`src/rtl/hdmi_pair_codec_pkg.sv`:
```
// ============================================================================
// Module  : codec_pkg
// Purpose : Shared widths, quantizer constants and the output saturator.
// Rev     : 1.0  initial release
// ============================================================================
`default_nettype none

package codec_pkg;

    localparam int PIX_W   = 8;
    localparam int SD_W    = 10;
    localparam int Q_SHIFT = 2;
    localparam int Q_ROUND = 2;
    localparam int LATENCY = 4;

    localparam logic signed [SD_W:0] SAT_MAX = 11'sd127;
    localparam logic signed [SD_W:0] SAT_MIN = -11'sd128;

    // Clamp a reconstructed half-sum back into the signed pixel range.
    function automatic logic signed [PIX_W-1:0] saturate(input logic signed [SD_W:0] x);
        logic signed [PIX_W-1:0] r;
        if (x > SAT_MAX) begin
            r = 8'sh7f;
        end else if (x < SAT_MIN) begin
            r = 8'sh80;
        end else begin
            r = x[PIX_W-1:0];
        end
        return r;
    endfunction

endpackage

`default_nettype wire

```
`src/rtl/hdmi_pair_codec_if.sv`:
```
// ============================================================================
// Module  : hdmi_pair_codec_if
// Purpose : HDMI-style YCrCb pixel bus, N pixels per beat, with syncs.
// Rev     : 1.0  initial release
// ============================================================================
`default_nettype none

interface hdmi_pair_codec_if #(
    parameter int N = 2
);
    logic              v_sync;
    logic              h_sync;
    logic              data_valid;
    logic [N-1:0][7:0] data_y;
    logic [N-1:0][7:0] data_cr;
    logic [N-1:0][7:0] data_cb;

    modport master (
        output v_sync,
        output h_sync,
        output data_valid,
        output data_y,
        output data_cr,
        output data_cb
    );

    modport slave (
        input v_sync,
        input h_sync,
        input data_valid,
        input data_y,
        input data_cr,
        input data_cb
    );
endinterface

`default_nettype wire

```
`src/rtl/hdmi_pair_codec_pair_codec.sv`:
```
// ============================================================================
// Module  : pair_codec
// Purpose : 4-stage sum/difference transform with quantized difference term.
// Rev     : 1.0  initial release
// ============================================================================
`default_nettype none

module pair_codec
    import codec_pkg::*;
(
    input  wire logic                    clk,
    input  wire logic                    rst_n,
    input  wire logic                    i_en,
    input  wire logic signed [PIX_W-1:0] i_a,
    input  wire logic signed [PIX_W-1:0] i_b,
    output logic signed [PIX_W-1:0]      o_a,
    output logic signed [PIX_W-1:0]      o_b
);

    logic signed [PIX_W-1:0] r1_a;
    logic signed [PIX_W-1:0] r1_b;
    logic                    r1_en;
    logic signed [SD_W-1:0]  r2_s;
    logic signed [SD_W-1:0]  r2_d;
    logic                    r2_en;
    logic signed [SD_W-1:0]  r3_s;
    logic signed [SD_W-1:0]  r3_d;
    logic signed [PIX_W-1:0] r4_a;
    logic signed [PIX_W-1:0] r4_b;

    logic signed [SD_W-1:0]  w_d_rnd;
    logic signed [SD_W-1:0]  w_d_q;
    logic signed [SD_W-1:0]  w_d_deq;
    logic signed [SD_W:0]    w_sum;
    logic signed [SD_W:0]    w_dif;
    logic signed [SD_W:0]    w_a_half;
    logic signed [SD_W:0]    w_b_half;

    // Round-half-up onto a multiple of 4; |d| <= 255 so no 10-bit overflow.
    assign w_d_rnd  = r2_d + SD_W'(Q_ROUND);
    assign w_d_q    = w_d_rnd >>> Q_SHIFT;
    assign w_d_deq  = w_d_q <<< Q_SHIFT;

    // One extra bit keeps s +/- d' exact before the halving shift.
    assign w_sum    = (SD_W+1)'(r3_s) + (SD_W+1)'(r3_d);
    assign w_dif    = (SD_W+1)'(r3_s) - (SD_W+1)'(r3_d);
    assign w_a_half = w_sum >>> 1;
    assign w_b_half = w_dif >>> 1;

    always_ff @(posedge clk) begin
        if (!rst_n) begin
            r1_a  <= '0;
            r1_b  <= '0;
            r1_en <= 1'b0;
            r2_s  <= '0;
            r2_d  <= '0;
            r2_en <= 1'b0;
            r3_s  <= '0;
            r3_d  <= '0;
            r4_a  <= '0;
            r4_b  <= '0;
        end else begin
            r1_a  <= i_a;
            r1_b  <= i_b;
            r1_en <= i_en;
            r2_s  <= SD_W'(r1_a) + SD_W'(r1_b);
            r2_d  <= SD_W'(r1_a) - SD_W'(r1_b);
            r2_en <= r1_en;
            r3_s  <= r2_s;
            r3_d  <= r2_en ? w_d_deq : r2_d;
            r4_a  <= saturate(w_a_half);
            r4_b  <= saturate(w_b_half);
        end
    end

    assign o_a = r4_a;
    assign o_b = r4_b;

endmodule

`default_nettype wire

```
`src/rtl/hdmi_pair_codec.sv`:
```
// ============================================================================
// Module  : hdmi_pair_codec
// Purpose : Lossy pairwise YCrCb encode/decode loopback with delayed syncs.
// Rev     : 1.0  initial release
// ============================================================================
`default_nettype none

module hdmi_pair_codec
    import codec_pkg::*;
#(
    parameter int N     = 2,
    parameter int X_RES = 2160,
    parameter int Y_RES = 1200
) (
    input  wire logic          clk,
    input  wire logic          rst_n,
    input  wire logic          en,
    hdmi_pair_codec_if.slave   i_hdmi,
    hdmi_pair_codec_if.master  o_hdmi
);

    localparam int NPAIR = N / 2;
    localparam int NCOMP = 3;

    if ((N % 2) != 0 || N < 2 || X_RES < 1 || Y_RES < 1) begin : g_bad_params
        $error("hdmi_pair_codec: N must be even and resolutions positive");
    end

    logic [NCOMP-1:0][N-1:0][PIX_W-1:0] w_comp_in;
    logic [NCOMP-1:0][N-1:0][PIX_W-1:0] w_comp_out;
    logic [LATENCY-1:0][2:0]            r_ctrl_pipe;
    logic [2:0]                         w_ctrl_out;

    assign w_comp_in = {i_hdmi.data_cb, i_hdmi.data_cr, i_hdmi.data_y};

    for (genvar c = 0; c < NCOMP; c++) begin : g_comp
        for (genvar k = 0; k < NPAIR; k++) begin : g_pair
            pair_codec u_pair (
                .clk   (clk),
                .rst_n (rst_n),
                .i_en  (en),
                .i_a   (w_comp_in[c][2*k]),
                .i_b   (w_comp_in[c][2*k+1]),
                .o_a   (w_comp_out[c][2*k]),
                .o_b   (w_comp_out[c][2*k+1])
            );
        end
    end

    // Syncs and valid ride a shift register matched to the pixel pipeline.
    always_ff @(posedge clk) begin
        if (!rst_n) begin
            r_ctrl_pipe <= '0;
        end else begin
            r_ctrl_pipe <= {r_ctrl_pipe[LATENCY-2:0],
                            {i_hdmi.v_sync, i_hdmi.h_sync, i_hdmi.data_valid}};
        end
    end

    assign w_ctrl_out        = r_ctrl_pipe[LATENCY-1];
    assign o_hdmi.v_sync     = w_ctrl_out[2];
    assign o_hdmi.h_sync     = w_ctrl_out[1];
    assign o_hdmi.data_valid = w_ctrl_out[0];
    assign o_hdmi.data_y     = w_ctrl_out[0] ? w_comp_out[0] : '0;
    assign o_hdmi.data_cr    = w_ctrl_out[0] ? w_comp_out[1] : '0;
    assign o_hdmi.data_cb    = w_ctrl_out[0] ? w_comp_out[2] : '0;

endmodule

`default_nettype wire

```
`src/flat_wrapper.sv`:
```
// flat-port wrapper written by rule: the top's interface ports become plain ports
module hdmi_pair_codec_flat import codec_pkg::*;
#(
    parameter int N     = 2,
    parameter int X_RES = 2160,
    parameter int Y_RES = 1200
)
  (clk, rst_n, en, i_hdmi_v_sync, i_hdmi_h_sync, i_hdmi_data_valid, i_hdmi_data_y, i_hdmi_data_cr, i_hdmi_data_cb, o_hdmi_v_sync, o_hdmi_h_sync, o_hdmi_data_valid, o_hdmi_data_y, o_hdmi_data_cr, o_hdmi_data_cb);
  hdmi_pair_codec_if #(.N(N)) i_hdmi_i ();
  hdmi_pair_codec_if #(.N(N)) o_hdmi_i ();
  input  wire logic clk;
  input  wire logic rst_n;
  input  wire logic en;
  input wire logic [$bits(i_hdmi_i.v_sync)-1:0] i_hdmi_v_sync;
  input wire logic [$bits(i_hdmi_i.h_sync)-1:0] i_hdmi_h_sync;
  input wire logic [$bits(i_hdmi_i.data_valid)-1:0] i_hdmi_data_valid;
  input wire logic [$bits(i_hdmi_i.data_y)-1:0] i_hdmi_data_y;
  input wire logic [$bits(i_hdmi_i.data_cr)-1:0] i_hdmi_data_cr;
  input wire logic [$bits(i_hdmi_i.data_cb)-1:0] i_hdmi_data_cb;
  output wire logic [$bits(o_hdmi_i.v_sync)-1:0] o_hdmi_v_sync;
  output wire logic [$bits(o_hdmi_i.h_sync)-1:0] o_hdmi_h_sync;
  output wire logic [$bits(o_hdmi_i.data_valid)-1:0] o_hdmi_data_valid;
  output wire logic [$bits(o_hdmi_i.data_y)-1:0] o_hdmi_data_y;
  output wire logic [$bits(o_hdmi_i.data_cr)-1:0] o_hdmi_data_cr;
  output wire logic [$bits(o_hdmi_i.data_cb)-1:0] o_hdmi_data_cb;
  assign i_hdmi_i.v_sync = i_hdmi_v_sync;
  assign i_hdmi_i.h_sync = i_hdmi_h_sync;
  assign i_hdmi_i.data_valid = i_hdmi_data_valid;
  assign i_hdmi_i.data_y = i_hdmi_data_y;
  assign i_hdmi_i.data_cr = i_hdmi_data_cr;
  assign i_hdmi_i.data_cb = i_hdmi_data_cb;
  assign o_hdmi_v_sync = o_hdmi_i.v_sync;
  assign o_hdmi_h_sync = o_hdmi_i.h_sync;
  assign o_hdmi_data_valid = o_hdmi_i.data_valid;
  assign o_hdmi_data_y = o_hdmi_i.data_y;
  assign o_hdmi_data_cr = o_hdmi_i.data_cr;
  assign o_hdmi_data_cb = o_hdmi_i.data_cb;
  hdmi_pair_codec #(.N(N), .X_RES(X_RES), .Y_RES(Y_RES)) u_core (.clk(clk), .rst_n(rst_n), .en(en), .i_hdmi(i_hdmi_i), .o_hdmi(o_hdmi_i));
endmodule
```
`config.mk`:
```
export PLATFORM = ihp-sg13g2
export DESIGN_NAME = hdmi_pair_codec_flat
export DESIGN_NICKNAME = d
export VERILOG_FILES = /design/src/rtl/hdmi_pair_codec_pkg.sv /design/src/rtl/hdmi_pair_codec_if.sv /design/src/rtl/hdmi_pair_codec_pair_codec.sv /design/src/rtl/hdmi_pair_codec.sv /design/src/flat_wrapper.sv
export SDC_FILE = /design/constraint.sdc
export NUM_CORES = 1
export LEC_CHECK = 0
export ABC_AREA = 1
export BUFFER_PORTS_ARGS = -buffer_cell sg13g2_buf_2
export CORE_ASPECT_RATIO = 0.5
export CORE_MARGIN = 20
export CORE_UTILIZATION = 23
export CTS_CLUSTER_DIAMETER = 60
export CTS_CLUSTER_SIZE = 4
export DETAILED_ROUTE_END_ITERATION = 10
export GPL_TIMING_DRIVEN = 1
export PLACE_DENSITY = 0.43
export SLEW_MARGIN = 25
export SYNTH_ARGS = -nofsm -noshare
export SYNTH_HDL_FRONTEND = slang
export SYNTH_SLANG_ARGS = --single-unit
```
`constraint.sdc`:
```
create_clock -name clk -period 2.2 [get_ports clk]
set_clock_uncertainty 0.05 [all_clocks]
set_input_delay 0.11 -clock clk [delete_from_list [all_inputs] [get_ports clk]]
set_output_delay 0.11 -clock clk [all_outputs]
set_load 0.005 [all_outputs]
```
==> flow_summary.toml <==
[floorplan]
taps = 0
die_area_mm2 = 0.110
fp.coreArea_mm2 = 0.0819
rows = 53
pin_count = 105
fp.dieH_um = 245
start_util = 0.235
dieWidth_um = 449

[timing]
rsz0062_at_grt = "false"
whs_ns = 0.0473
hold_viol = 0
worst_pin_slew_ns = 0.263
fin_ws_ns = 0.461
maxSlewHeadroom = 0.895
fin_setup_tns_ns = 0
fin_crit_sh = 0.790
fmax_mhz = 575
setup_violations = 0
drv_fanout = 0
slew_viol_final = 0
period_minus_slack_ns = 1.74

[finish]
syn2layout_area_growth_pct = 33.2
stdcell_count = 1726
drive_gt1_frac = 0.141
finish.utilization = 0.313
fin_area_mm2 = 0.0257
layout.nets = 1780
antennaDiodeCount = 0

[power_and_ir_drop]
seqPwrFrac = 0.467
p_switching_mw = 2.18
p_sw_frac = 0.172
power_density_mw_per_mm2 = 492
comb_power_share = 0.070
totalPowerFinal_mw = 12.6
intPower_mw = 10.5
p_leak_nw = 3660
clock_power_share = 0.464
irDropWorstVdd_mv = 17.4

[critical_path]
required_ns = 2.31
regToRegSetupSlack_ns = 0.46
ff2ff_path_depth = 19
worstSetupEndpointType = "flop"
r2r_end = "u_core.g_comp[1].g_pair[0].u_pair.o_b[7]"
worstSetupEndpoint = "u_core.g_comp[1].g_pair[0].u_pair.o_b[7]"
path_max_fanout = 8
crit_top_cell = "nand2_2"
crit_slowest_cell = "dfrbpq_1"
cp_num_buf_inv = 0
cp.depth = 19
cp.arrival_ns = 1.84
worstSetupPathType = "flop to flop"
crit_chain = "xnor2_1, nand2_1, o21ai_1, nand2_1, o21ai_1, nand2_1, nand2_2, nand2_2, nand2_2, nand2_2, nand2_2, nand2_2, nand2_2, nand2_2, nand2_2, nand2_2, nand2_1, nand2_2, nor2b_1"
cp_top_family = "simple AND/OR/NAND/NOR gates"
critPathLaunch = "u_core.g_comp[1].g_pair[0].u_pair.r3_s[1]"
r2r-start = "u_core.g_comp[1].g_pair[0].u_pair.r3_s[1]"
critPathMaxStageDelay_ns = 0.22
worst_setup_path_start_kind = "flop"

[synth]
ys_seq_area_frac = 0.554
avgSynthCellArea_um2 = 15.1
syn-instance-count = 1273
yosys_warnings = 1
syn-cell-area_mm2 = 0.0193
ys_ff_latch = 218
synth.distinct_cells = 21
synth_top_area_frac = 0.554
synth_area_leader_cell = "dfrbpq_1"
synthTopCellsByArea = "dfrbpq_1 (55%), nand2_1 (11%), inv_1 (7.1%)"

[placement]
dp_slack_ns = 0.445
dp_cells = 1608
gp_congestion = 0.469
port_buffers = 104
placed_area_mm2 = 0.0219
dp_hpwl_um = 24000

[drt]
drt-total-wl_um = 31100
num_vias = 7793
drt_iter0_drc = 208
viasPerCell = 4.52
antenna_left = 0
drt_pass1_iterations = 4
route.detailed.drc = 0
wire_per_inst_um = 18.0

[global_routing]
track_usage = 0.0383
antenna_found_initial = 0
grt_pass1_vias = 8227
grt_max_degree = 9
grt_pass1_wl_um = 50000
grt.overflow.total = 0

[clocking]
tritoncts = "built"
cts_buffer_depth = 3
cts_buffers = 64
clk-insertion-delay-late_ns = 0.27
cts_sinks = 218
cts-resized-gates = 0
cts_max_level = 3
cts_root_buffer = "buf_16"
cts.reportedPaths.clkPinSlew_ns = 0.02

[outcome]
status = "completed"

[job]
max-cap-violations = 0

[worst_hold_path]
min_path_type = "primary input to flop"
state kept, by name, summed over array words and instances (netlist names):
signal                             cells
u_core.g_comp.g_pair.u_pair.r1_a      24
u_core.w_ctrl_out                      3
u_core.g_comp.g_pair.u_pair.r1_en      1
u_core.g_comp.g_pair.u_pair.r2_s      27
u_core.g_comp.g_pair.u_pair.r1_b      24
u_core.g_comp.g_pair.u_pair.r2_d      24
u_core.g_comp.g_pair.u_pair.r3_s      27
u_core.g_comp.g_pair.u_pair.r3_d      30
u_core.g_comp.g_pair.u_pair.r2_en      1
u_core.g_comp.g_pair.u_pair.o_b       24
u_core.r_ctrl_pipe                     9
u_core.g_comp.g_pair.u_pair.o_a       24
cells by family (layout without fill, tap and decap cells):
| group | count (synthesis) | count (layout) | synth area share |
|---|---|---|---|
| and+or+nand+nor | 542 | 542 | 0.228 |
| buffers and inverters | 282 | 518 | 0.0842 |
| DFF | 218 | 218 | 0.554 |
| AOI/OAI and AO/OA | 150 | 150 | 0.0730 |
| xor gates and xnor gates | 80 | 80 | 0.0602 |
| other | 1 | 218 | 0.000376 |
synth_stat cells:
library cell / n
nand2_1: 303
inv_1: 250
dfrbpq_1: 218
o21ai_1: 77
nand2_2: 67
a21oi_1: 62
nor2_1: 50
xnor2_1: 47
nor2b_1: 38
xor2_1: 33
nand2b_1: 31
buf_1: 29
nor3_1: 27
nand3_1: 19
a21o_1: 7
and2_1: 6
a21oi_2: 4
buf_4: 2
buf_8: 1
nand2b_2: 1
tiehi: 1
worst min-delay path by stage:
stage | start | to | slack (ns) | depth (start not counted)
6_report | rst_n | u_core.g_comp[0].g_pair[0].u_pair.o_b[7] | 0.05 | 3
3_5_place_dp | u_core.g_comp[1].g_pair[0].u_pair.r2_s[6] | u_core.g_comp[1].g_pair[0].u_pair.r3_s[6] | 0.19 | 2
4_1_cts | rst_n | u_core.g_comp[0].g_pair[0].u_pair.o_b[7] | 0.02 | 3
3_3_place_gp | u_core.r_ctrl_pipe[2] | u_core.r_ctrl_pipe[5] | 0.19 | 2
5_1_grt | rst_n | u_core.g_comp[0].g_pair[0].u_pair.o_b[7] | 0.03 | 3
2_1_floorplan | i_hdmi_data_y[0] | u_core.g_comp[0].g_pair[0].u_pair.r1_a[0] | 0.14 | 2
metal layers:
layer   routed length, um  vias up  GRT usage  share of wire
Metal5                  0        -          0              0
Metal4                138        0          0         0.0044
Metal3              12400       23     0.0587           0.40
Metal2              18500     3091     0.0993           0.60
Metal1                  -     4679          -              -
worst reg2reg max path: stages, from the launching register on:
cell and delay (ns):
dfrbpq_1 0.22, xnor2_1 0.17, nand2_1 0.09, o21ai_1 0.09, nand2_1 0.09, o21ai_1 0.08, nand2_1 0.09, nand2_2 0.05
nand2_2 0.05, nand2_2 0.05, nand2_2 0.05, nand2_2 0.04, nand2_2 0.05, nand2_2 0.04, nand2_2 0.05, nand2_2 0.04
nand2_2 0.06, nand2_1 0.05, nand2_2 0.13, nor2b_1 0.12
layout by cell type, fill, tap and decap left out:
master / n
nand3_1: 19
nor2_1: 50
buf_16: 65
dlygate4sd3_1: 52
a21oi_1: 62
o21ai_1: 77
inv_1: 250
nand2_2: 67
nand2_1: 303
inv_2: 1
nand2b_1: 31
a21o_1: 7
nand2b_2: 1
dfrbpq_1: 218
buf_2: 106
nor3_1: 27
buf_1: 44
and2_1: 6
nor2b_1: 38
xnor2_1: 47
xor2_1: 33
a21oi_2: 4
tiehi: 218
repair_timing:
item                      in CTS  in global routing
setup buffers                  0                  0
hold endpoints to repair      52                  0
hold buffers                  52                  0
area by class of cell:
class	count	area (um^2)
clock buffers	65	2950
clock inverters	1	7.26
fillers	5463	56300
inverters	250	1360
multi-input cells	772	6970
flip-flops and latches	218	10700
tie cells	218	1580
repair buffers	202	2130
power groups by stage:
stage / Clock [mW] / Sequential (mW) / Combinational, mW
finish: 5.86 / 5.90 / 0.882
global route: 6.18 / 5.92 / 1.02
global placement: 0 / 5.93 / 0.836
floorplan: 0 / 5.90 / 0.659
CTS: 6.00 / 5.90 / 0.897
detailed placement: 0 / 5.94 / 0.836
Power figures use the tool's default switching activity.
